Note: the PDK is modified. The flow below ran on IHP SG13G2 with a modified .lib file, in which the cells' delays, pin capacitances and power were randomly rescaled. The results are therefore not those of the original IHP SG13G2. The other PDK files (.lef, .gds, wire RC) are unchanged.

==> config.mk <==
export PLATFORM = ihp-sg13g2
export DESIGN_NAME = tl_rx_cpl_tag_tracker
export DESIGN_NICKNAME = d
export VERILOG_FILES = /design/src/rtl/tl_rx_cpl_tag_tracker.sv
export SDC_FILE = /design/constraint.sdc
export NUM_CORES = 1
export LEC_CHECK = 0
export ABC_CLOCK_PERIOD_IN_PS = 4040
export BUFFER_PORTS_ARGS = -buffer_cell sg13g2_buf_4
export CORE_AREA = 20 20 252 255
export CTS_CLUSTER_DIAMETER = 200
export DETAILED_ROUTE_END_ITERATION = 8
export DIE_AREA = 0 0 272 275
export GPL_TIMING_DRIVEN = 0
export LIB_FILES = /design/modified/sg13g2_stdcell_typ_1p20V_25C.lib
export PLACE_DENSITY_LB_ADDON = 0.25
export SLEW_MARGIN = 25
export SYNTH_ARGS = -nofsm -noshare
export SYNTH_HDL_FRONTEND = slang
export SYNTH_SLANG_ARGS = --single-unit
==> constraint.sdc <==
create_clock -name clk -period 4.04 [get_ports clk]
set_input_delay 0.202 -clock clk [delete_from_list [all_inputs] [get_ports clk]]
set_output_delay 0.202 -clock clk [all_outputs]
set_load 0.02 [all_outputs]
==> src/rtl/tl_rx_cpl_tag_tracker.sv <==
// Completion tag tracker: allocates request tags, classifies received completions
// as expected/unexpected and reports completion timeouts per tag.
module tl_rx_cpl_tag_tracker #(
  parameter int REQUESTER_ID_WIDTH  = 16,
  parameter int REQUESTER_TAG_WIDTH = 10,
  parameter int NUM_TAGS            = 32,
  parameter int TICK_DIV            = 1024,
  parameter int TIMEOUT_TICKS       = 8
) (
  input  logic                             clk,
  input  logic                             rst,
  input  logic [REQUESTER_ID_WIDTH-1:0]    cfg_requester_id,
  input  logic                             uc_en,
  input  logic                             alloc_req,
  output logic                             alloc_gnt,
  output logic [REQUESTER_TAG_WIDTH-1:0]   alloc_tag,
  input  logic                             cpl_valid,
  input  logic [REQUESTER_ID_WIDTH-1:0]    cpl_req_id,
  input  logic [REQUESTER_TAG_WIDTH-1:0]   cpl_tag,
  input  logic                             cpl_last,
  output logic                             cpl_expected,
  output logic                             cpl_unexpected,
  output logic [REQUESTER_TAG_WIDTH-1:0]   cpl_res_tag,
  output logic                             timeout_valid,
  output logic [REQUESTER_TAG_WIDTH-1:0]   timeout_tag,
  output logic [$clog2(NUM_TAGS):0]        outstanding_count,
  output logic                             all_busy
);

  localparam int          IW         = (NUM_TAGS > 1) ? $clog2(NUM_TAGS) : 1;
  localparam int          CW         = $clog2(NUM_TAGS) + 1;
  localparam int          PW         = $clog2(TICK_DIV);
  localparam logic [31:0] NUM_TAGS_U = 32'(NUM_TAGS);

  typedef enum logic [1:0] {
    ST_FREE      = 2'd0,
    ST_BUSY      = 2'd1,
    ST_TIMED_OUT = 2'd2
  } tag_state_e;

  tag_state_e                 state_r     [NUM_TAGS];
  tag_state_e                 state_nxt_s [NUM_TAGS];
  logic [3:0]                 age_r       [NUM_TAGS];
  logic [3:0]                 age_nxt_s   [NUM_TAGS];
  logic [PW-1:0]              presc_r;
  logic                       tick_s;
  logic                       free_any_s;
  logic [IW-1:0]              free_idx_s;
  logic                       to_any_s;
  logic [IW-1:0]              to_idx_s;
  logic                       grant_s;
  logic                       match_s;
  logic [IW-1:0]              cpl_idx_s;
  logic [CW-1:0]              count_nxt_s;
  logic                       cpl_expected_r;
  logic                       cpl_unexpected_r;
  logic [REQUESTER_TAG_WIDTH-1:0] cpl_res_tag_r;
  logic                       timeout_valid_r;
  logic [REQUESTER_TAG_WIDTH-1:0] timeout_tag_r;
  logic [CW-1:0]              outstanding_count_r;
  logic                       all_busy_r;

  assign tick_s    = (presc_r == PW'(TICK_DIV - 1));
  assign cpl_idx_s = cpl_tag[IW-1:0];

  // Per-tag state and age registers
  always_ff @(posedge clk or negedge rst) begin
    if (!rst) begin
      for (int i = 0; i < NUM_TAGS; i++) begin
        state_r[i] <= ST_FREE;
        age_r[i]   <= 4'd0;
      end
    end else begin
      for (int i = 0; i < NUM_TAGS; i++) begin
        state_r[i] <= state_nxt_s[i];
        age_r[i]   <= age_nxt_s[i];
      end
    end
  end

  // Output decode: lowest FREE / TIMED_OUT entry, grant and completion match
  always_comb begin
    free_any_s = 1'b0;
    free_idx_s = {IW{1'b0}};
    to_any_s   = 1'b0;
    to_idx_s   = {IW{1'b0}};
    for (int i = NUM_TAGS - 1; i >= 0; i--) begin
      case (state_r[i])
        ST_FREE: begin
          free_any_s = 1'b1;
          free_idx_s = IW'(i);
        end
        ST_TIMED_OUT: begin
          to_any_s = 1'b1;
          to_idx_s = IW'(i);
        end
        default: ;
      endcase
    end
    grant_s   = alloc_req & free_any_s;
    alloc_gnt = grant_s;
    alloc_tag = REQUESTER_TAG_WIDTH'(free_idx_s);
    // Match uses the state at cycle start, so a tag granted this cycle cannot match
    match_s   = cpl_valid & (cpl_req_id == cfg_requester_id) &
                (32'(cpl_tag) < NUM_TAGS_U) & (state_r[cpl_idx_s] == ST_BUSY);
  end

  // Next-state logic for every tag entry plus the resulting occupancy
  always_comb begin
    count_nxt_s = {CW{1'b0}};
    for (int i = 0; i < NUM_TAGS; i++) begin
      state_nxt_s[i] = state_r[i];
      age_nxt_s[i]   = age_r[i];
      case (state_r[i])
        ST_FREE: begin
          if (grant_s && (free_idx_s == IW'(i))) begin
            state_nxt_s[i] = ST_BUSY;
            age_nxt_s[i]   = 4'd0;
          end else begin
            state_nxt_s[i] = ST_FREE;
          end
        end
        ST_BUSY: begin
          if (match_s && cpl_last && (cpl_idx_s == IW'(i))) begin
            state_nxt_s[i] = ST_FREE;
          end else if (tick_s) begin
            age_nxt_s[i] = age_r[i] + 4'd1;
            if ((age_r[i] + 4'd1) == 4'(TIMEOUT_TICKS)) begin
              state_nxt_s[i] = ST_TIMED_OUT;
            end else begin
              state_nxt_s[i] = ST_BUSY;
            end
          end else begin
            state_nxt_s[i] = ST_BUSY;
          end
        end
        ST_TIMED_OUT: begin
          if (to_idx_s == IW'(i)) begin
            state_nxt_s[i] = ST_FREE;
          end else begin
            state_nxt_s[i] = ST_TIMED_OUT;
          end
        end
        default: begin
          state_nxt_s[i] = ST_FREE;
          age_nxt_s[i]   = 4'd0;
        end
      endcase
      count_nxt_s = count_nxt_s + {{(CW-1){1'b0}}, (state_nxt_s[i] != ST_FREE)};
    end
  end

  // Free-running age prescaler
  always_ff @(posedge clk or negedge rst) begin
    if (!rst) begin
      presc_r <= {PW{1'b0}};
    end else begin
      presc_r <= tick_s ? {PW{1'b0}} : presc_r + {{(PW-1){1'b0}}, 1'b1};
    end
  end

  // Registered completion/timeout reports and occupancy status
  always_ff @(posedge clk or negedge rst) begin
    if (!rst) begin
      cpl_expected_r      <= 1'b0;
      cpl_unexpected_r    <= 1'b0;
      cpl_res_tag_r       <= {REQUESTER_TAG_WIDTH{1'b0}};
      timeout_valid_r     <= 1'b0;
      timeout_tag_r       <= {REQUESTER_TAG_WIDTH{1'b0}};
      outstanding_count_r <= {CW{1'b0}};
      all_busy_r          <= 1'b0;
    end else begin
      cpl_expected_r      <= match_s;
      cpl_unexpected_r    <= cpl_valid & ~match_s & uc_en;
      cpl_res_tag_r       <= cpl_valid ? cpl_tag : {REQUESTER_TAG_WIDTH{1'b0}};
      timeout_valid_r     <= to_any_s;
      timeout_tag_r       <= REQUESTER_TAG_WIDTH'(to_idx_s);
      outstanding_count_r <= count_nxt_s;
      all_busy_r          <= (count_nxt_s == CW'(NUM_TAGS));
    end
  end

  assign cpl_expected      = cpl_expected_r;
  assign cpl_unexpected    = cpl_unexpected_r;
  assign cpl_res_tag       = cpl_res_tag_r;
  assign timeout_valid     = timeout_valid_r;
  assign timeout_tag       = timeout_tag_r;
  assign outstanding_count = outstanding_count_r;
  assign all_busy          = all_busy_r;

endmodule

==> ihp-sg13g2_excerpts/config.mk <==
# Excerpt of ihp-sg13g2/config.mk
# The design's config.mk overrides what is set with ?=.
export DONT_USE_CELLS += \
sg13g2_lgcp_1 \
sg13g2_sighold \
sg13g2_slgcp_1 \
sg13g2_dfrbp_2
export IO_PLACER_V ?= Metal2
export IO_PLACER_H ?= Metal3
export CORE_MARGIN ?= 17.5
export PLACE_DENSITY ?= 0.65
export MIN_ROUTING_LAYER    ?= Metal2
export MAX_ROUTING_LAYER    ?= Metal5
==> ihp-sg13g2_excerpts/tech.lef <==
# Excerpt of ihp-sg13g2/lef/sg13g2_tech.lef
LAYER Metal1
  TYPE ROUTING ;
  DIRECTION HORIZONTAL ;
  PITCH 0.42 ;
  WIDTH 0.16 ;
END Metal1
LAYER Metal2
  TYPE ROUTING ;
  DIRECTION VERTICAL ;
  PITCH 0.48 ;
  WIDTH 0.20 ;
END Metal2
LAYER Metal3
  TYPE ROUTING ;
  DIRECTION HORIZONTAL ;
  PITCH 0.42 ;
  WIDTH 0.20 ;
END Metal3
LAYER Metal4
  TYPE ROUTING ;
  DIRECTION VERTICAL ;
  PITCH 0.48 ;
  WIDTH 0.20 ;
END Metal4
LAYER Metal5
  TYPE ROUTING ;
  DIRECTION HORIZONTAL ;
  PITCH 0.42 ;
  WIDTH 0.20 ;
END Metal5
# Excerpt of ihp-sg13g2/lef/sg13g2_stdcell.lef
SITE CoreSite
  CLASS CORE ;
  SIZE 0.48 BY 3.78 ;
END CoreSite
==> ihp-sg13g2_excerpts/setRC.tcl <==
# Excerpt of ihp-sg13g2/setRC.tcl
# kohm/um and pF/um, for estimates until the routed wires are extracted.
set_layer_rc -layer Metal2 -resistance 2.53519E-03 -capacitance 1.69121E-04
set_layer_rc -layer Metal3 -resistance 1.54329E-03 -capacitance 1.82832E-04
set_layer_rc -layer Metal4 -resistance 6.31424E-04 -capacitance 1.66454E-04
set_layer_rc -layer Metal5 -resistance 6.84051E-04 -capacitance 8.57431E-05
set_wire_rc -signal -resistance 2.07259E-03 -capacitance 1.73072E-04
set_wire_rc -clock -resistance 2.48603E-03 -capacitance 1.44812E-04
==> ihp-sg13g2_excerpts/modified/cells.lib <==
/* Modified .lib (not the original IHP SG13G2 values) */
/* Excerpt of the modified library that the flow read. It holds, for a selection of cell families,
   the type with the most instances after synthesis (run 1). It also covers part of the worst setup
   path after layout (run 1). Delay tables are given for some arcs of that path, cut to the rows and
   columns near its slews and loads. Of an arc's conditions, only those that set its delay on the
   path are kept. Further tables are examples, with their first few index points only. Other cells,
   attributes and tables are omitted. */
/* /design/modified/sg13g2_stdcell_typ_1p20V_25C.lib (modified) */
library (sg13g2_stdcell_typ_1p20V_25C) {
  delay_model : table_lookup;
  capacitive_load_unit (1,pf);
  leakage_power_unit : "1pW";
  time_unit : "1ns";
  voltage_unit : "1V";
  input_threshold_pct_fall : 50;
  input_threshold_pct_rise : 50;
  nom_voltage : 1.2;
  output_threshold_pct_fall : 50;
  output_threshold_pct_rise : 50;
  slew_lower_threshold_pct_fall : 20;
  slew_lower_threshold_pct_rise : 20;
  slew_upper_threshold_pct_fall : 80;
  slew_upper_threshold_pct_rise : 80;
  power_lut_template (POWER_7x7ds1) {
    variable_1 : input_transition_time;
    variable_2 : total_output_net_capacitance;
  }
  lu_table_template (TIMING_DELAY_7x7ds1) {
    variable_1 : input_net_transition;
    variable_2 : total_output_net_capacitance;
  }
  power_lut_template (passive_POWER_7x1ds1) {
    variable_1 : input_transition_time;
  }
  cell (sg13g2_a21oi_1) {
    area : 9.072;
    cell_leakage_power : 129.359;
    pin (Y) {
      direction : "output";
      function : "!((A1*A2)+B1)";
      max_capacitance : 0.3;
    }
    pin (A1) {
      direction : "input";
      capacitance : 0.00277281;
    }
    pin (A2) {
      direction : "input";
      capacitance : 0.00280553;
    }
    pin (B1) {
      direction : "input";
      capacitance : 0.00264803;
    }
  }
  cell (sg13g2_a221oi_1) {
    area : 14.5152;
    pin (Y) {
      direction : "output";
      function : "!((A1*A2)+(B1*B2)+C1)";
      max_capacitance : 0.3;
      timing () {
        related_pin : "C1";
        timing_sense : negative_unate;
        timing_type : combinational;
        when : "(!A1 * !A2 * B1 * !B2)";
        cell_rise (TIMING_DELAY_7x7ds1) {
          index_1 ("0.0186, 0.0966");
          index_2 ("0.001, 0.0234");
          values ( \
            "0.0328511, 0.123058", \
            "0.048186, 0.140497" \
          );
        }
      }
    }
    pin (A1) {
      direction : "input";
      capacitance : 0.00272923;
    }
    pin (A2) {
      direction : "input";
      capacitance : 0.00276227;
    }
    pin (B1) {
      direction : "input";
      capacitance : 0.00269057;
    }
    pin (B2) {
      direction : "input";
      capacitance : 0.00277894;
    }
    pin (C1) {
      direction : "input";
      capacitance : 0.00262743;
    }
  }
  cell (sg13g2_and2_1) {
    area : 9.072;
    cell_leakage_power : 174.765;
    pin (X) {
      direction : "output";
      function : "(A*B)";
      max_capacitance : 0.3;
      timing () {
        related_pin : "A";
        timing_sense : positive_unate;
        timing_type : combinational;
        cell_rise (TIMING_DELAY_7x7ds1) {
          index_1 ("0.0186, 0.0966, 0.174");
          index_2 ("0.001, 0.0234, 0.039");
          values ( \
            "0.0603307, 0.122925, 0.162694", \
            "0.0896234, 0.153103, 0.192804", \
            "0.108846, 0.173077, 0.212984" \
          );
        }
      }
    }
    pin (A) {
      direction : "input";
      capacitance : 0.00233916;
    }
    pin (B) {
      direction : "input";
      capacitance : 0.00233323;
    }
  }
  cell (sg13g2_buf_1) {
    area : 7.2576;
    cell_leakage_power : 119.142;
    pin (X) {
      direction : "output";
      function : "A";
      max_capacitance : 0.3;
      timing () {
        related_pin : "A";
        timing_sense : positive_unate;
        timing_type : combinational;
        cell_rise (TIMING_DELAY_7x7ds1) {
          index_1 ("0.0186, 0.0966");
          index_2 ("0.0648, 0.108");
          values ( \
            "0.147724, 0.22462", \
            "0.169402, 0.246415" \
          );
        }
      }
      internal_power () {
        related_pin : "A";
        rise_power (POWER_7x7ds1) {
          index_1 ("0.0186, 0.0966");
          index_2 ("0.001, 0.0234");
          values ( \
            "0.00600014, 0.00643064", \
            "0.0057152, 0.00606807" \
          );
        }
      }
    }
    pin (A) {
      direction : "input";
      capacitance : 0.00190125;
    }
  }
  cell (sg13g2_dfrbpq_1) {
    area : 48.9888;
    cell_leakage_power : 362.466;
    pin (Q) {
      direction : "output";
      function : "IQ";
      max_capacitance : 0.3;
      timing () {
        related_pin : "CLK";
        timing_sense : non_unate;
        timing_type : rising_edge;
        cell_rise (TIMING_DELAY_7x7ds1) {
          index_1 ("0.0186, 0.0966, 0.174");
          index_2 ("0.001, 0.0234");
          values ( \
            "0.121923, 0.172814", \
            "0.151229, 0.202568", \
            "0.171251, 0.222495" \
          );
        }
      }
    }
    pin (CLK) {
      direction : "input";
      capacitance : 0.00288047;
      internal_power () {
        rise_power (passive_POWER_7x1ds1) {
          index_1 ("0.0186, 0.0966, 0.174");
          values ( \
            "0.00950025, 0.00916803, 0.00919073" \
          );
        }
      }
    }
    pin (D) {
      direction : "input";
      capacitance : 0.0014764;
    }
    pin (RESET_B) {
      direction : "input";
      capacitance : 0.00529013;
    }
    ff (IQ,IQN) {
      clear : "RESET_B'";
      clocked_on : "CLK";
      next_state : "D";
    }
  }
  cell (sg13g2_inv_1) {
    area : 5.4432;
    cell_leakage_power : 44.7323;
    pin (Y) {
      direction : "output";
      function : "!(A)";
      max_capacitance : 0.3;
    }
    pin (A) {
      direction : "input";
      capacitance : 0.00312552;
    }
  }
  cell (sg13g2_inv_2) {
    area : 7.2576;
    pin (Y) {
      direction : "output";
      function : "!(A)";
      max_capacitance : 0.6;
      timing () {
        related_pin : "A";
        timing_sense : negative_unate;
        timing_type : combinational;
        cell_rise (TIMING_DELAY_7x7ds1) {
          index_1 ("0.0186, 0.0966");
          index_2 ("0.001, 0.0468, 0.078, 0.1296");
          values ( \
            "0.00947735, 0.0446801, 0.067601, 0.105466", \
            "0.0178417, 0.0671595, 0.0909994, 0.129024" \
          );
        }
      }
    }
    pin (A) {
      direction : "input";
      capacitance : 0.00618562;
    }
  }
  cell (sg13g2_mux2_1) {
    area : 18.144;
    cell_leakage_power : 157.657;
    pin (X) {
      direction : "output";
      function : "(!S*A0)+(S*A1)";
      max_capacitance : 0.3;
    }
    pin (A0) {
      direction : "input";
      capacitance : 0.00233566;
    }
    pin (A1) {
      direction : "input";
      capacitance : 0.00242307;
    }
    pin (S) {
      direction : "input";
      capacitance : 0.00424226;
    }
  }
  cell (sg13g2_mux4_1) {
    area : 38.1024;
    pin (X) {
      direction : "output";
      function : "(A0*(!S0*!S1))+(A1*(S0*!S1))+(A2*(!S0*S1))+(A3*(S0*S1))";
      max_capacitance : 0.3;
      timing () {
        related_pin : "S0";
        timing_sense : negative_unate;
        timing_type : combinational;
        when : "(A2 * !A3 * S1)";
        cell_fall (TIMING_DELAY_7x7ds1) {
          index_1 ("0.174, 0.3294");
          index_2 ("0.001, 0.0234");
          values ( \
            "0.23112, 0.302956", \
            "0.264195, 0.335861" \
          );
        }
      }
    }
    pin (A0) {
      direction : "input";
      capacitance : 0.00233722;
    }
    pin (A1) {
      direction : "input";
      capacitance : 0.00231818;
    }
    pin (A2) {
      direction : "input";
      capacitance : 0.00233608;
    }
    pin (A3) {
      direction : "input";
      capacitance : 0.00238796;
    }
    pin (S0) {
      direction : "input";
      capacitance : 0.00692898;
    }
    pin (S1) {
      direction : "input";
      capacitance : 0.00421516;
    }
  }
  cell (sg13g2_nand2_1) {
    area : 7.2576;
    cell_leakage_power : 84.4954;
    pin (Y) {
      direction : "output";
      function : "!(A*B)";
      max_capacitance : 0.3;
    }
    pin (A) {
      direction : "input";
      capacitance : 0.00279935;
    }
    pin (B) {
      direction : "input";
      capacitance : 0.00288878;
    }
  }
  cell (sg13g2_nand4_1) {
    area : 10.8864;
    pin (Y) {
      direction : "output";
      function : "!(A*B*C*D)";
      max_capacitance : 0.3;
      timing () {
        related_pin : "A";
        timing_sense : negative_unate;
        timing_type : combinational;
        cell_fall (TIMING_DELAY_7x7ds1) {
          index_1 ("0.0186, 0.0966");
          index_2 ("0.001, 0.0234");
          values ( \
            "0.0451423, 0.186606", \
            "0.0657942, 0.212906" \
          );
        }
      }
    }
    pin (A) {
      direction : "input";
      capacitance : 0.0027849;
    }
    pin (B) {
      direction : "input";
      capacitance : 0.00292003;
    }
    pin (C) {
      direction : "input";
      capacitance : 0.0029382;
    }
    pin (D) {
      direction : "input";
      capacitance : 0.00290936;
    }
  }
  cell (sg13g2_nor2_1) {
    area : 7.2576;
    cell_leakage_power : 103.654;
    pin (Y) {
      direction : "output";
      function : "!(A+B)";
      max_capacitance : 0.3;
    }
    pin (A) {
      direction : "input";
      capacitance : 0.00285824;
    }
    pin (B) {
      direction : "input";
      capacitance : 0.00274392;
    }
  }
  cell (sg13g2_nor4_1) {
    area : 10.8864;
    pin (Y) {
      direction : "output";
      function : "!(A+B+C+D)";
      max_capacitance : 0.3;
      timing () {
        related_pin : "B";
        timing_sense : negative_unate;
        timing_type : combinational;
        cell_fall (TIMING_DELAY_7x7ds1) {
          index_1 ("0.0186, 0.0966");
          index_2 ("0.001, 0.0234, 0.039");
          values ( \
            "0.0178252, 0.0491608, 0.0699233", \
            "0.037089, 0.0771549, 0.0990722" \
          );
        }
      }
    }
    pin (A) {
      direction : "input";
      capacitance : 0.00280754;
    }
    pin (B) {
      direction : "input";
      capacitance : 0.00282282;
    }
    pin (C) {
      direction : "input";
      capacitance : 0.00279399;
    }
    pin (D) {
      direction : "input";
      capacitance : 0.00266263;
    }
  }
  cell (sg13g2_o21ai_1) {
    area : 9.072;
    cell_leakage_power : 77.2504;
    pin (Y) {
      direction : "output";
      function : "!((A1+A2)*B1)";
      max_capacitance : 0.3;
      timing () {
        related_pin : "A1";
        timing_sense : negative_unate;
        timing_type : combinational;
        cell_rise (TIMING_DELAY_7x7ds1) {
          index_1 ("0.0186, 0.0966");
          index_2 ("0.001, 0.0234");
          values ( \
            "0.0347576, 0.116286", \
            "0.0495811, 0.133137" \
          );
        }
      }
      internal_power () {
        related_pin : "B1";
        rise_power (POWER_7x7ds1) {
          index_1 ("0.0186, 0.0966");
          index_2 ("0.001, 0.0234, 0.039");
          values ( \
            "0.00110473, 0.00143974, 0.00143476", \
            "0.00100468, 0.00128577, 0.00131119" \
          );
        }
      }
    }
    pin (A1) {
      direction : "input";
      capacitance : 0.00367499;
    }
    pin (A2) {
      direction : "input";
      capacitance : 0.00364125;
    }
    pin (B1) {
      direction : "input";
      capacitance : 0.0034985;
    }
  }
  cell (sg13g2_or2_1) {
    area : 9.072;
    cell_leakage_power : 129.831;
    pin (X) {
      direction : "output";
      function : "(A+B)";
      max_capacitance : 0.3;
      timing () {
        related_pin : "A";
        timing_sense : positive_unate;
        timing_type : combinational;
        cell_rise (TIMING_DELAY_7x7ds1) {
          index_1 ("0.0186, 0.0966");
          index_2 ("0.001, 0.0234");
          values ( \
            "0.0281833, 0.0611705", \
            "0.0467652, 0.080014" \
          );
        }
      }
    }
    pin (A) {
      direction : "input";
      capacitance : 0.00261688;
    }
    pin (B) {
      direction : "input";
      capacitance : 0.00243495;
    }
  }
  cell (sg13g2_tielo) {
    area : 7.2576;
    cell_leakage_power : 47.4354;
    pin (L_LO) {
      direction : "output";
      function : "0";
    }
  }
  cell (sg13g2_xnor2_1) {
    area : 14.5152;
    cell_leakage_power : 144.128;
    pin (Y) {
      direction : "output";
      function : "!(A^B)";
      max_capacitance : 0.3;
    }
    pin (A) {
      direction : "input";
      capacitance : 0.0062964;
    }
    pin (B) {
      direction : "input";
      capacitance : 0.00569891;
    }
  }
  cell (sg13g2_xor2_1) {
    area : 14.5152;
    pin (X) {
      direction : "output";
      function : "(A^B)";
      max_capacitance : 0.3;
      timing () {
        related_pin : "A";
        timing_sense : positive_unate;
        timing_type : combinational;
        when : "!B";
        cell_rise (TIMING_DELAY_7x7ds1) {
          index_1 ("0.0966, 0.174");
          index_2 ("0.001, 0.0234, 0.039");
          values ( \
            "0.0739174, 0.164444, 0.226103", \
            "0.0908562, 0.180953, 0.242491" \
          );
        }
      }
    }
    pin (A) {
      direction : "input";
      capacitance : 0.0064347;
    }
    pin (B) {
      direction : "input";
      capacitance : 0.00575188;
    }
  }
}
# results with the modified .lib
-- After elaboration in Yosys (flattened, before gate mapping)
Cells that the tools add are included.
- register bits after elaboration: 227
- input port bits: 48
- add/subtract/negate cells: 64
- order comparisons: 2
- eq/ne operators: 289
- multiplexer cells: 453
- bitwise logic cells: 40
- reduce and logical (&&, ||, !) cells: 164
- operators with widths (cell ; count):
    $mux 4 ; 96
    $pmux 4 s3 ; 32
    $mux 5 ; 64
    $mux 2 ; 130
    $eq 5x5->1 const B ; 48
    $ne 2x2->1 const B ; 96
    $pmux 2 s3 ; 32
    $add 6x1->6 ; 26
    $add 4x1->4 const B ; 32
    $eq 4x4->1 const B ; 32
    $reduce_and 4->1 ; 32
    $eq 5x4->1 const B ; 24
    $mux 1 ; 96
    $eq 2x1->1 const B ; 33
    $logic_and 1x1->1 ; 65
    $eq 2x2->1 const B ; 32
    $logic_not 2->1 ; 32
    $reduce_bool 2->1 ; 32
    $eq 5x3->1 const B ; 12
    $not 1->1 ; 33
    $eq 5x2->1 const B ; 6
    $mux 10 ; 2
    $eq 16x16->1 ; 1
    $eq 5x1->1 const B ; 3
    14 further kinds ; 21

-- Longest topological paths before layout
Gate-level depths: netlist (run 1).
- depth after elaboration: 70
- depth in mapped cells: 29

-- Least setup slack after synthesis (run 1)
Ideal clock, no wire load.
- kind: input-to-reg
- start: in cpl_tag[1]
- end: reg outstanding_count_r[4], in the netlist outstanding_count[4]
- setup time: 0.097 ns
- data arrival time: 2.189 ns
- slack: 1.754 ns
- stages: 24
- path buffers: 5
- cells stage by stage: buf_2 inv_2 mux4_1 nand2b_1 and4_1 buf_4 nor4_2 nand2_2 a221oi_1 buf_2 xnor2_1 xnor2_1 xnor2_1 a221oi_1 buf_2 xnor2_1 xnor2_1 and3_1 buf_2 nor4_1 nor4_2 nand4_1 a21o_1 a221oi_1
- longest elaborated chain between the ends: 42
- elaborated cells on any way between the ends: 200
- those cells by class: add/sub (31); order compare (1); eq/ne (32); mux (67); bitwise (3); reduce/logical (66)
- RTL lines (element ; RTL line ; text):
    start: declaration ; 19 ; input logic [REQUESTER_TAG_WIDTH-1:0] cpl_tag,
    $not 5->6 (not written as such) ; 105 ; (32'(cpl_tag) < NUM_TAGS_U) & (state_r[cpl_idx_s] == ST_BUSY);
    $bmux 2 s5 ; 105 ;
    $mux 2 (not written as such) (2 in a row) ; 105 ;
    $eq 2x1->1 ; 105 ;
    $and 1x1->1 ; 105 ;
    $logic_and 1x1->1 (2 in a row) ; 124 ; if (match_s && cpl_last && (cpl_idx_s == IW'(i))) begin
    $mux 2 ; 124 ;
    $pmux 2 s3 ; 114 ; case (state_r[i])
    $reduce_bool 2->1 ; 149 ; count_nxt_s = count_nxt_s + {{(CW-1){1'b0}}, (state_nxt_s[i] != ST_FREE)};
    $add 1x1->2 ; 149 ;
    $add 2x1->3 ; 149 ;
    $add 3x1->4 ; 149 ;
    $add 4x1->5 ; 149 ;
    $add 5x1->6 ; 149 ;
    $add 6x1->6 (25 in a row) ; 149 ;
    $add 6x1->6 * ; 149 ;
    named net count_nxt_s[4] ; 54 ; logic [CW-1:0] count_nxt_s;
    end signal: assignment ; 170 ; outstanding_count_r <= {CW{1'b0}};
    end signal: assignment ; 178 ; outstanding_count_r <= count_nxt_s;
    end: declaration ; 60 ; logic [CW-1:0] outstanding_count_r;
Mark *: on every way through the listed nets, which the timed path passes. The rest lies on a longest branch. The select of a mux whose other input is x is not followed.
A chain may end at the register's enable or synchronous reset.

-- Final worst setup path (run 1)
Ends and elaborated chain as after synthesis.

-- Use of the excerpt's cells after synthesis (run 1)
- cells by type (cell type ; count ; area (µm²)):
    o21ai_1 ; 305 ; 2767.0
    buf_1 ; 240 ; 1741.8
    dfrbpq_1 ; 226 ; 11071.5
    nand2_1 ; 226 ; 1640.2
    nor2_1 ; 147 ; 1066.9
    a21oi_1 ; 99 ; 898.1
    xnor2_1 ; 52 ; 754.8
    inv_1 ; 52 ; 283.0
    and2_1 ; 50 ; 453.6
    a221oi_1 ; 41 ; 595.1
    or2_1 ; 39 ; 353.8
    nand4_1 ; 27 ; 293.9
    mux2_1 ; 26 ; 471.7
    nor4_1 ; 24 ; 261.3
    xor2_1 ; 21 ; 304.8
    mux4_1 ; 8 ; 304.8
    inv_2 ; 1 ; 7.3
    tielo ; 1 ; 7.3
    other types (20) ; 583 ; 6043.1
    all cells ; 2168 ; 29320.1

-- Slew, load and delay along the final worst setup path (run 1)
With extracted wires. A load is pins plus wire; the timer also models wire resistance, so a delay can differ from the table's value at that load.
- kind: input-to-reg
- input arrival: 0.2020 ns
- arc by arc (cell type ; timing arc ; edges ; wire delay to the input (ns) ; input transition (ns) ; fanout ; load capacitance (pF) ; arc delay (ns) ; output arrival (ns)):
    buf_2 ; A to X ; fall to fall ; 0.0001 ; 0.0002 ; 8 ; 0.0610 ; 0.0822 ; 0.2842
    inv_2 ; A to Y ; fall to rise ; 0.0008 ; 0.0652 ; 2 ; 0.0483 ; 0.0578 ; 0.3429
    buf_1 ; A to X ; rise to rise ; 0.0006 ; 0.0565 ; 8 ; 0.1039 ; 0.2258 ; 0.5693
    mux4_1 ; S0 to X ; rise to fall ; 0.0039 ; 0.2721 ; 1 ; 0.0032 ; 0.2591 ; 0.8324
    nor2_1 ; B to Y ; fall to rise ; 0.0000 ; 0.0383 ; 1 ; 0.0132 ; 0.0677 ; 0.9001
    nor4_1 ; B to Y ; rise to fall ; 0.0003 ; 0.0765 ; 1 ; 0.0090 ; 0.0456 ; 0.9460
    buf_2 ; A to X ; fall to fall ; 0.0001 ; 0.0317 ; 6 ; 0.0298 ; 0.0676 ; 1.0137
    nor3_1 ; A to Y ; fall to rise ; 0.0002 ; 0.0368 ; 4 ; 0.0385 ; 0.2441 ; 1.2580
    a21oi_1 ; A2 to Y ; rise to fall ; 0.0008 ; 0.2950 ; 2 ; 0.0132 ; 0.1009 ; 1.3597
    a221oi_1 ; C1 to Y ; fall to rise ; 0.0001 ; 0.0675 ; 1 ; 0.0127 ; 0.0900 ; 1.4499
    buf_2 ; A to X ; rise to rise ; 0.0003 ; 0.1174 ; 3 ; 0.0174 ; 0.0803 ; 1.5305
    xnor2_1 ; A to Y ; rise to rise ; 0.0002 ; 0.0311 ; 1 ; 0.0072 ; 0.0658 ; 1.5965
    xnor2_1 ; B to Y ; rise to rise ; 0.0001 ; 0.0662 ; 6 ; 0.0334 ; 0.1764 ; 1.7729
    xnor2_1 ; A to Y ; rise to rise ; 0.0008 ; 0.2009 ; 5 ; 0.0364 ; 0.2249 ; 1.9986
    mux2_1 ; S to X ; rise to fall ; 0.0013 ; 0.2217 ; 1 ; 0.0044 ; 0.1891 ; 2.1890
    buf_2 ; A to X ; fall to fall ; 0.0000 ; 0.0340 ; 5 ; 0.0194 ; 0.0594 ; 2.2485
    nor2_1 ; A to Y ; fall to rise ; 0.0002 ; 0.0267 ; 3 ; 0.0133 ; 0.0687 ; 2.3173
    xnor2_1 ; B to Y ; rise to rise ; 0.0001 ; 0.0727 ; 3 ; 0.0206 ; 0.1276 ; 2.4451
    xor2_1 ; A to X ; rise to rise ; 0.0002 ; 0.1330 ; 3 ; 0.0196 ; 0.1569 ; 2.6022
    nor4_1 ; A to Y ; rise to fall ; 0.0002 ; 0.1286 ; 1 ; 0.0073 ; 0.0553 ; 2.6576
    nor4_2 ; C to Y ; fall to rise ; 0.0001 ; 0.0364 ; 1 ; 0.0045 ; 0.0696 ; 2.7273
    nand4_1 ; A to Y ; rise to fall ; 0.0000 ; 0.0594 ; 3 ; 0.0163 ; 0.1542 ; 2.8816
    a21o_1 ; A1 to X ; fall to fall ; 0.0001 ; 0.1636 ; 2 ; 0.0107 ; 0.0905 ; 2.9722
    a221oi_1 ; B2 to Y ; fall to rise ; 0.0001 ; 0.0268 ; 1 ; 0.0027 ; 0.0676 ; 3.0399
- data arrival time: 3.0399 ns
- required time: 4.1077 ns
- slack: 1.0677 ns

# results with the modified .lib
==> results.tsv, run 1 <==
stage	metric	value	unit
power_and_ir_drop	VDD IR max	11660	µV
die	Die ar.	74800	µm²
timing	Tmin final	2.972	ns
yosys	flops & latches, synth	226	
setup_path	data arrival time of the worst path	3.04	ns
drt	routed len/inst	29.52	µm
setup_path	Crit Path Class	in2reg	
cells_and_area	commonest non-fill, non-tap cells in the layout	buf_1, o21ai_1, nand2_1, dfrbpq_1, nor2_1	
timing	worst slew pin tran	0.3086	ns
drt	Detailed Route WL	69520	µm
drt	DRT Pass-1 Iters	5	
timing	final setup violation count	0	
setup_path	Setup crit start kind	input pin	
die	row count	61	
yosys	share of the yosys chip area belonging to registers	37.76	%
yosys	Syn Area/Cell	13.52	µm²
cells_and_area	Ant. Diodes	0	
timing	worst relative slew slack	87.69	%
die	# Taps	0	
flow_run	Max-Cap Viols	0	
clocking	clk root buf	buf_8	
run_status	status	complete, no violations	
drt	vias per cell	6.727	
yosys	Gate Count Post-Synth	2168	
timing	skew final	0.007954	ns
yosys	Synth Flop Type	dfrbpq_1	
power_and_ir_drop	Pint	5.638	mW
timing	final hold vios	0	
global_routing	number of global-route vias before repair	14960	
cells_and_area	fraction of layout cells with a size suffix above 1	10.02	%
timing	Hold Slack	0.1405	ns
timing	max-fanout violation count	0	
power_and_ir_drop	power share of the clock group	24.7	%
clocking	CTS buffer count	38	
global_routing	initial antenna violation count	0	
timing	RSZ-0062 raised after global routing	false	
clocking	Hold Buf Count CTS	0	
global_routing	largest net degree at the start of global routing	9	
power_and_ir_drop	Gate power share	40.6	%
cells_and_area	Area Growth Syn to Fin	11.18	%
clocking	Clk Latency, worst-skew pair	0.17	ns
die	starting density of the core	54.85	%
global_routing	grt ovf	0	
worst_hold_path	Worst Hold Class	in2reg	
die	CORE AREA	53460	µm²
clocking	post-cts gate resize count	0	
drt	DR DRC count	0	
placement	GP Congestion	0.5663	
global_routing	first-pass GRT wire length	104000	µm
clocking	clk buf depth	3	
placement	hpwl dp	55710	µm
setup_path	critical path peak fanout	8	
power_and_ir_drop	Pleak	1286	nW
placement	IO Port Bufs	71	
power_and_ir_drop	switch share	33.62	%
clocking	Post-CTS Setup Inserts	0	
global_routing	Global Route Usage Sum	11.85	%
cells_and_area	layout net count	2401	
timing	fin. max-slew vios	0	
yosys	Mapped Area	29320	µm²
power_and_ir_drop	Flop pwr share	34.7	%
timing	Max Fclk	336.4	MHz
yosys	Syn. warnings	1	
setup_path	Worst EP required	4.11	ns
timing	Final period util	73.57	%
clocking	htree depth	3	
timing	final setup TNS	0	ns
drt	1st-iter DRT viols	1121	
drt	Routed Antenna Nets	0	
die	Die Span Y	275	µm
yosys	Unique masters post-synth	38	
clocking	CTS tree	done	
clocking	clock sink total	226	
die	die width	272	µm
drt	routed vias	15840	
die	io pins	89	
clocking	Clk pin slew, worst setup/hold paths	0.02	ns
setup_path	CP endpoint kind	flop	
power_and_ir_drop	NetSw	2.856	mW
power_and_ir_drop	pwr/cell area	260.6	nW/µm²
-- Yosys cell counts (20+ instances only) --
cell / instances / area share, %
nand4_1: 27 / 1.0
buf_1: 240 / 5.9
a221oi_1: 41 / 2.0
and2_1: 50 / 1.5
nand2b_1: 107 / 3.3
nor2_1: 147 / 3.6
a21oi_1: 99 / 3.1
buf_2: 76 / 2.4
o21ai_1: 305 / 9.4
a21o_1: 50 / 2.2
inv_1: 52 / 0.97
nand3b_1: 20 / 0.87
mux2_1: 26 / 1.6
nand2_1: 226 / 5.6
nor2b_1: 73 / 2.3
nor4_1: 24 / 0.89
dfrbpq_1: 226 / 38
xor2_1: 21 / 1.0
nand3_1: 101 / 3.1
or2_1: 39 / 1.2
xnor2_1: 52 / 2.6
nor3_1: 52 / 1.6
-- power by group through the flow --
stage,sequential (mW),combinational [mW],clock (mW)
final,2.95,3.45,2.10
after CTS,2.95,3.40,2.11
after global routing,2.96,3.76,2.19
after detailed placement,2.96,3.38,0
after global placement,2.96,3.22,0
after floorplan,2.97,2.45,0
-- critical path: stages --
cell	delay, ns
buf_2	0.08
inv_2	0.06
buf_1	0.23
mux4_1	0.26
nor2_1	0.07
nor4_1	0.05
buf_2	0.07
nor3_1	0.24
a21oi_1	0.10
a221oi_1	0.09
buf_2	0.08
xnor2_1	0.07
xnor2_1	0.18
xnor2_1	0.22
mux2_1	0.19
buf_2	0.06
nor2_1	0.07
xnor2_1	0.13
xor2_1	0.16
nor4_1	0.06
nor4_2	0.07
nand4_1	0.15
a21o_1	0.09
a221oi_1	0.07
-- metal layers --
layer / vias up / global-route usage [%] / wire length, µm
Metal5: - / 0.03239 / 235
Metal4: 34 / 1.368 / 6737
Metal2: 7233 / 28.87 / 32960
Metal1: 7779 / - / -
Metal3: 795 / 18.26 / 29590
-- state kept, by name, indices dropped and copies added, names as in the netlist --
signal,count
all_busy,1
presc_r,10
cpl_expected,1
timeout_valid,1
cpl_res_tag,10
state_r,64
cpl_unexpected,1
age_r,128
outstanding_count,5
timeout_tag,5
-- cell families (layout without fill, tap and decap cells) --
family | after synthesis | count (layout) | synth area share, %
AO/OA/AOI/OAI | 512 | 512 | 17.32
XOR/XNOR | 73 | 73 | 3.614
buffers and inverters | 389 | 567 | 10.33
flip-flops | 226 | 226 | 37.76
multiplexers | 34 | 34 | 2.649
other | 1 | 10 | 0.02475
AND/OR/NAND/NOR | 933 | 933 | 28.29
-- layout make-up --
type,count,area (µm²)
timing repair buffer,136,1502
multi-input combinational,1552,15210
buffer,336,2740
inverter,53,290.3
sequential,226,11070
fill,2813,20860
clock buffer,42,1709
tie,10,72.58
-- through the flow --
stage	instance area [µm²]	power, mW	worst slack (ns)	utilization, %	instances
detailed placement	30890	6.342	0.9582	57.78	2313
CTS	32600	8.454	1.155	60.98	2355
global route	32600	8.904	0.9554	60.98	2355
finish	32600	8.495	1.068	60.98	2355
floorplan	29390	5.425	1.754	-	2177
global placement	30420	6.177	1.096	56.90	2248
-- worst paths after layout --
| check | from | endpoint | slack [ns] | cells after the start |
|---|---|---|---|---|
| max | cpl_tag[1] | outstanding_count[4] | 1.07 | 24 |
| min | uc_en | cpl_unexpected | 0.14 | 3 |
| max reg2reg | state_r[34] | outstanding_count[4] | 1.19 | 23 |
| min reg2reg | age_r[7] | age_r[7] | 0.20 | 2 |
| max in group asynchronous | rst | age_r[15] | 3.24 | 5 |
| min in group asynchronous | rst | state_r[27] | 0.31 | 2 |
(Power assumes the default switching activity.)
==> run 2: changes to the inputs <==
Settings changed: ABC_CLOCK_PERIOD_IN_PS 4040 to 2800.
Clock period 4.04 ns to 2.8 ns, I/O delays scaled along.
# results with the modified .lib
==> run 2 against run 1 <==
Effect of this change: clock-buffer cell count unchanged; combinational power increased by 52%; global-route usage about the same; non-clock buffer count rose by 17; critical path type is now reg2reg; largest cell class unchanged; largest power group unchanged; highest routed layer unchanged.
==> results.tsv, run 2 (synthesized netlist as in run 1, its figures left out) <==
stage	metric	value	unit	change
run_status	status	complete, no violations		
setup_path	Critical Path Max Stage Delay	0.23	ns	-0.03 ns
cells_and_area	Top reg by flops	age_r		
placement	hpwl dp	55710	µm	unchanged
die	Die ar.	74800	µm²	unchanged
drt	vias per cell	6.710		-0.25%
clocking	CTS tree	done		
timing	final hold vios	0		unchanged
setup_path	RR Startpoint	state_r[22]		
cells_and_area	Area Growth Syn to Fin	11.76	%	
timing	Final period util	94.87	%	
global_routing	largest net degree at the start of global routing	9		unchanged
die	row count	61		unchanged
global_routing	grt ovf	0		unchanged
setup_path	FF-to-FF End	all_busy		
timing	worst slew pin tran	0.2817	ns	-0.02686 ns
setup_path	worst reg2reg setup slack	0.14	ns	-1.05 ns
worst_hold_path	worst hold endpoint	cpl_unexpected		
cells_and_area	commonest non-fill, non-tap cells in the layout	buf_1, o21ai_1, dfrbpq_1		
clocking	clk root buf	buf_8		
die	CORE AREA	53460	µm²	unchanged
timing	final setup violation count	0		unchanged
cells_and_area	fillers	2807		-0.21%
flow_run	Max-Cap Viols	0		unchanged
global_routing	number of global-route vias before repair	14960		+0.033%
placement	# placed instances	2313		unchanged
global_routing	first-pass GRT wire length	104000	µm	about the same
cells_and_area	largest registers	age_r x128, state_r x64		
cells_and_area	max reg flops	128		unchanged
timing	worst relative slew slack	88.76	%	+1.1 points
setup_path	reg2reg path depth	23		unchanged
timing	skew final	0.007543	ns	-0.0004117 ns
placement	dpl ws	-0.2198	ns	-1.178 ns
die	starting density of the core	54.85	%	unchanged
setup_path	critical path peak fanout	6		-2
clocking	htree depth	3		unchanged
cells_and_area	layout net count	2418		+0.71%
setup_path	CP endpoint kind	flop		
drt	wire length on Metal4	6243	µm	-7.3%
setup_path	slowest CP cell	nand4_1		
timing	Max Fclk	376.4	MHz	
die	# Taps	0		unchanged
worst_hold_path	Worst Hold Path Cells	3		unchanged
worst_hold_path	hold_sp	uc_en		
die	Die Span Y	275	µm	unchanged
setup_path	data arrival time of the worst path	2.73	ns	-0.31 ns
drt	DRT Pass-1 Iters	5		unchanged
power_and_ir_drop	pwr/cell area	382.3	nW/µm²	+47%
drt	routed len/inst	29.37	µm	-0.50%
cells_and_area	commonest non-fill, non-tap cell in the layout	buf_1		
placement	GP Congestion	0.5663		unchanged
timing	Tmin final	2.656	ns	
setup_path	Worst EP required	2.87	ns	-1.24 ns
drt	Metal2 wire length	33630	µm	+2.0%
drt	Detailed Route WL	69670	µm	+0.22%
clocking	clk buf depth	3		unchanged
power_and_ir_drop	Pleak	1279	nW	-0.52%
timing	fin. max-slew vios	0		unchanged
setup_path	Most common cell on crit path	xnor2_1		
clocking	Hold Buf Count CTS	0		unchanged
worst_hold_path	Worst Hold Class	in2reg		
placement	IO Port Bufs	71		unchanged
setup_path	Crit Path Class	reg2reg		
setup_path	worst path cell trace	buf_2 > nand2b_2 > nand4_1 > nor2_2 > nand4_1 > nor2b_2 > nand3b_1 > a221oi_1 > buf_2 > xnor2_1 > xnor2_1 > xnor2_1 > buf_2 > mux2_1 > buf_2 > nor2_1 > xnor2_1 > xor2_1 > xnor2_1 > mux2_1 > mux2_1 > nand3_1 > nor3_1		
global_routing	Global Route Usage Sum	11.86	%	about the same
power_and_ir_drop	VDD IR max	15860	µV	+36%
timing	max-fanout violation count	0		unchanged
clocking	clock sink total	226		unchanged
cells_and_area	Ant. Diodes	0		unchanged
cells_and_area	fraction of layout cells with a size suffix above 1	10.67	%	+0.64 points
setup_path	Setup crit start kind	flop		
cells_and_area	final cell count without fillers	2372		+0.72%
drt	routed vias	15920		+0.47%
clocking	Clk pin slew, worst setup/hold paths	0.02	ns	about the same
drt	1st-iter DRT viols	1140		+1.7%
global_routing	initial antenna violation count	0		unchanged
clocking	Clk Latency, worst-skew pair	0.17	ns	about the same
die	die width	272	µm	unchanged
drt	Routed Antenna Nets	0		unchanged
die	io pins	89		unchanged
clocking	CTS buffer count	38		unchanged
timing	RSZ-0062 raised after global routing	true		
timing	post-route setup slack	0.1436	ns	-0.9242 ns
drt	DR WL Metal3	29570	µm	about the same
drt	DR DRC count	0		unchanged
-- run 2: what timing repair did --
item / 4_1_cts / 5_1_grt
endpoints found under the hold margin: 0 / 0
endpoints found under the setup margin: 2 / 4
pin swaps: 1 / 13
setup buffers: 2 / 15
gates resized for setup: 1 / 11
-- run 2: where the power goes --
part / switching (mW) / internal (mW)
Combinational: 3.16 / 2.08
Sequential: 0.0514 / 4.20
Clock: 0.985 / 2.05
Total: 4.20 / 8.33
-- run 2: area by class of cell --
| cell class | count | area (µm²) | share of cell area [%] |
|---|---|---|---|
| Timing Repair Buffer | 153 | 1642 | 5.011 |
| Tie cell | 10 | 72.58 | 0.2215 |
| Multi-Input combinational cell | 1552 | 15240 | 46.51 |
| Sequential cell | 226 | 11070 | 33.79 |
| Inverter | 53 | 290.3 | 0.8859 |
| Clock buffer | 42 | 1709 | 5.216 |
| Buffer | 336 | 2743 | 8.372 |
-- run 2: worst max-delay path by stage --
stage / cells after the start / endpoint / from / slack (ns)
6_report: 23 / all_busy / state_r[22] / 0.14
5_1_grt: 28 / outstanding_count[4] / state_r[52] / -0.02
4_1_cts: 24 / outstanding_count[4] / cpl_tag[0] / 0.02
3_5_place_dp: 25 / all_busy / cpl_tag[1] / -0.22
3_3_place_gp: 23 / outstanding_count[4] / cpl_tag[0] / -0.08
2_1_floorplan: 24 / outstanding_count[4] / cpl_tag[1] / 0.58
-- run 2: metrics by stage --
step	cell area [µm²]	power (mW)	TNS, ns	utilization, %	hold slack [ns]
detailed placement	30890	9.150	-0.7682	57.78	0.1965
finish	32770	12.53	0	61.30	0.07856
global route	32770	13.12	-0.02167	61.30	0.05714
CTS	32620	12.20	0	61.01	0.06347
floorplan	29390	7.828	0	-	0.1866
global placement	30420	8.912	-0.1875	56.90	0.1935
-- run 2: worst max-delay path: cells and delay by family (launching register included) --
kind                      cells  cell delay (ns)
buffers and inverters         4             0.27
AOI/OAI and AO/OA             1             0.13
DFF                           1             0.13
and+or+nand+nor               9             1.00
xor gates and xnor gates      6             0.71
muxes                         3             0.33
-- run 2: per-layer routing --
metal | vias up | share of wire (%) | GRT usage (%)
Metal5 | - | 0.33 | 0.03239
Metal4 | 37 | 9.0 | 1.368
Metal3 | 787 | 42 | 18.28
Metal2 | 7285 | 48 | 28.88
Metal1 | 7807 | - | -
==> run 3: changes to the inputs <==
Settings changed: GPL_TIMING_DRIVEN 0 to unset.
# results with the modified .lib
==> run 3 against run 2 <==
Effect of this change: register-to-register slack improved by 0.03 ns; routed wire length decreased by 6.8%; critical path depth shrank 3; cell count down 12%; global-route usage shrank 0.73 points; power decreased by 5.3%; clock skew barely moved; flip-flop and latch count unchanged; first-iteration DRC count down 11%; worst setup slack improved by 0.033 ns; sequential power is 4% higher.
==> results.tsv, run 3 (synthesized netlist as in run 1, its figures left out) <==
stage	metric	value	unit	change
die	starting density of the core	54.85	%	unchanged
cells_and_area	largest registers	age_r x128, state_r x64		
setup_path	critical path peak fanout	8		+2
setup_path	CP endpoint kind	flop		
placement	Area after DPL	28530	µm²	-7.6%
placement	dpl ws	0.05412	ns	+0.2740 ns
setup_path	reg2reg path depth	20		-13%
clocking	Clk Latency, worst-skew pair	0.17	ns	about the same
cells_and_area	Util after Layout	56.79	%	-4.5 points
global_routing	grt ovf	0		unchanged
setup_path	Critical Path Max Stage Delay	0.26	ns	+0.03 ns
drt	Routed Antenna Nets	0		unchanged
clocking	CTS buffer count	38		unchanged
cells_and_area	Ant. Diodes	0		unchanged
setup_path	slowest CP cell	mux4_1		
cells_and_area	fraction of layout cells with a size suffix above 1	7.463	%	-3.2 points
power_and_ir_drop	pwr/cell area	391.0	nW/µm²	+2.3%
die	io pins	89		unchanged
setup_path	Most common cell on crit path	xnor2_1		
global_routing	initial antenna violation count	0		unchanged
placement	IO Port Bufs	78		+9.9%
drt	Detailed Route WL	64910	µm	-6.8%
power_and_ir_drop	VDD IR max	10020	µV	-37%
clocking	clk buf depth	3		unchanged
cells_and_area	Top reg by flops	age_r		
setup_path	critical path depth in cells	20		-13%
setup_path	data arrival time of the worst path	2.70	ns	-0.03 ns
drt	wire length on Metal4	4969	µm	-20%
power_and_ir_drop	PnR Total Power	11.87	mW	-5.3%
die	row count	61		unchanged
die	Die Span Y	275	µm	unchanged
clocking	Hold Buf Count CTS	0		unchanged
timing	skew final	0.007960	ns	+0.0004174 ns
global_routing	Global Route Usage Sum	11.13	%	-0.73 points
cells_and_area	layout net count	2123		-12%
setup_path	Largest delay share family, worst path	simple AND/OR/NAND/NOR gates		
drt	DR DRC count	0		unchanged
die	# Taps	0		unchanged
drt	DR WL Metal3	27830	µm	-5.9%
clocking	Clk pin slew, worst setup/hold paths	0.02	ns	about the same
cells_and_area	max reg flops	128		unchanged
timing	Max Fclk	381.2	MHz	+1.3%
placement	# placed instances	2022		-13%
drt	routed vias	14720		-7.5%
drt	routed len/inst	31.25	µm	+6.4%
global_routing	largest net degree at the start of global routing	9		unchanged
worst_hold_path	Worst Hold Class	in2reg		
die	CORE AREA	53460	µm²	unchanged
timing	Final period util	93.69	%	-1.2 points
timing	worst relative slew slack	85.92	%	-2.8 points
setup_path	Crit Path Class	reg2reg		
cells_and_area	fillers	2938		+4.7%
timing	fin. max-slew vios	0		unchanged
die	Die ar.	74800	µm²	unchanged
timing	RSZ-0062 raised after global routing	false		
setup_path	worst path cell trace	nand2b_1 > mux4_1 > nor2_1 > nor4_2 > nor2_1 > nand3_1 > a221oi_1 > xnor2_1 > xnor2_1 > xnor2_1 > buf_2 > mux2_1 > nor2_1 > xnor2_1 > xor2_1 > xnor2_1 > mux2_1 > mux2_1 > nand3_1 > nor3_1		
cells_and_area	final cell count without fillers	2077		-12%
placement	GP Congestion	0.5831		+3.0%
setup_path	Setup crit start kind	flop		
global_routing	first-pass GRT wire length	98170	µm	-5.6%
timing	Tmin final	2.623	ns	-0.03300 ns
drt	vias per cell	7.088		+5.6%
timing	max-fanout violation count	0		unchanged
placement	hpwl dp	52710	µm	-5.4%
timing	post-route setup slack	0.1765	ns	+0.03300 ns
timing	final hold vios	0		unchanged
setup_path	Worst EP required	2.87	ns	about the same
clocking	CTS tree	done		
clocking	htree depth	3		unchanged
drt	DRT Pass-1 Iters	5		unchanged
drt	1st-iter DRT viols	1020		-11%
cells_and_area	commonest non-fill, non-tap cell in the layout	o21ai_1		
drt	Metal2 wire length	31860	µm	-5.2%
timing	Hold Slack	0.07214	ns	-0.006412 ns
timing	worst slew pin tran	0.3531	ns	+0.07143 ns
power_and_ir_drop	Pleak	1366	nW	+6.8%
timing	final setup TNS	0	ns	unchanged
die	die width	272	µm	unchanged
cells_and_area	Area Growth Syn to Fin	3.533	%	
cells_and_area	fin area	30360	µm²	-7.4%
clocking	clk root buf	buf_8		
worst_hold_path	Worst Hold Path Cells	3		unchanged
setup_path	WP buf/inv	1		-3
cells_and_area	commonest non-fill, non-tap cells in the layout	o21ai_1, nand2_1, dfrbpq_1		
run_status	status	complete, no violations		
timing	final setup violation count	0		unchanged
flow_run	Max-Cap Viols	0		unchanged
global_routing	number of global-route vias before repair	14200		-5.1%
clocking	clock sink total	226		unchanged
-- run 3: cell count changes in the layout (fill, tap and decap cells not counted), moves of 2 or more --
cell     before  now
buf_8        11    9
buf_2        87    6
nand2_2       6    3
buf_1       311  110
nand2_1     223  226
buf_4        89   78
-- run 3: metal layers --
layer	up-vias	global-route usage, %	part of all wire, %
Metal1	7217	-	-
Metal2	6894	26.80	49
Metal3	589	17.34	43
Metal4	21	1.283	7.7
Metal5	-	0.09255	0.38
-- run 3: final timing paths --
check / startpoint / to / slack [ns]
max: state_r[29] / all_busy / 0.18
min: uc_en / cpl_unexpected / 0.07
max reg2reg: state_r[29] / all_busy / 0.18
min reg2reg: age_r[107] / age_r[107] / 0.20
max in group asynchronous: rst / age_r[114] / 1.96
min in group asynchronous: rst / age_r[41] / 0.20
-- run 3: timing repair --
item / 4_1_cts / 5_1_grt
gates resized for setup: 0 / 2
setup endpoints to repair: 0 / 4
setup buffers: 0 / 13
-- run 3: power by group --
part | switching (mW) | internal, mW | total (mW)
clock network | 0.943 | 2.05 | 2.99
logic | 2.83 | 1.64 | 4.47
registers | 0.199 | 4.20 | 4.40
-- run 3: area by class of cell --
type                            instances  area, µm²  area share [%]
Inverter                               53      290.3          0.9563
Sequential cell                       226      11070           36.47
Tie cell                               10      72.58          0.2391
Timing Repair Buffer                  194       1985           6.539
Clock buffer                           42       1709           5.630
Multi-Input combinational cell       1552      15230           50.16
-- run 3: worst reg2reg max path, stage by stage, from the launching register on --
cell and delay [ns]:
dfrbpq_1 0.18, nand2b_1 0.21, mux4_1 0.26, nor2_1 0.05, nor4_2 0.05, nor2_1 0.17, nand3_1 0.16, a221oi_1 0.21
xnor2_1 0.10, xnor2_1 0.08, xnor2_1 0.07, buf_2 0.08, mux2_1 0.18, nor2_1 0.08, xnor2_1 0.12, xor2_1 0.14
xnor2_1 0.10, mux2_1 0.10, mux2_1 0.08, nand3_1 0.06, nor3_1 0.05
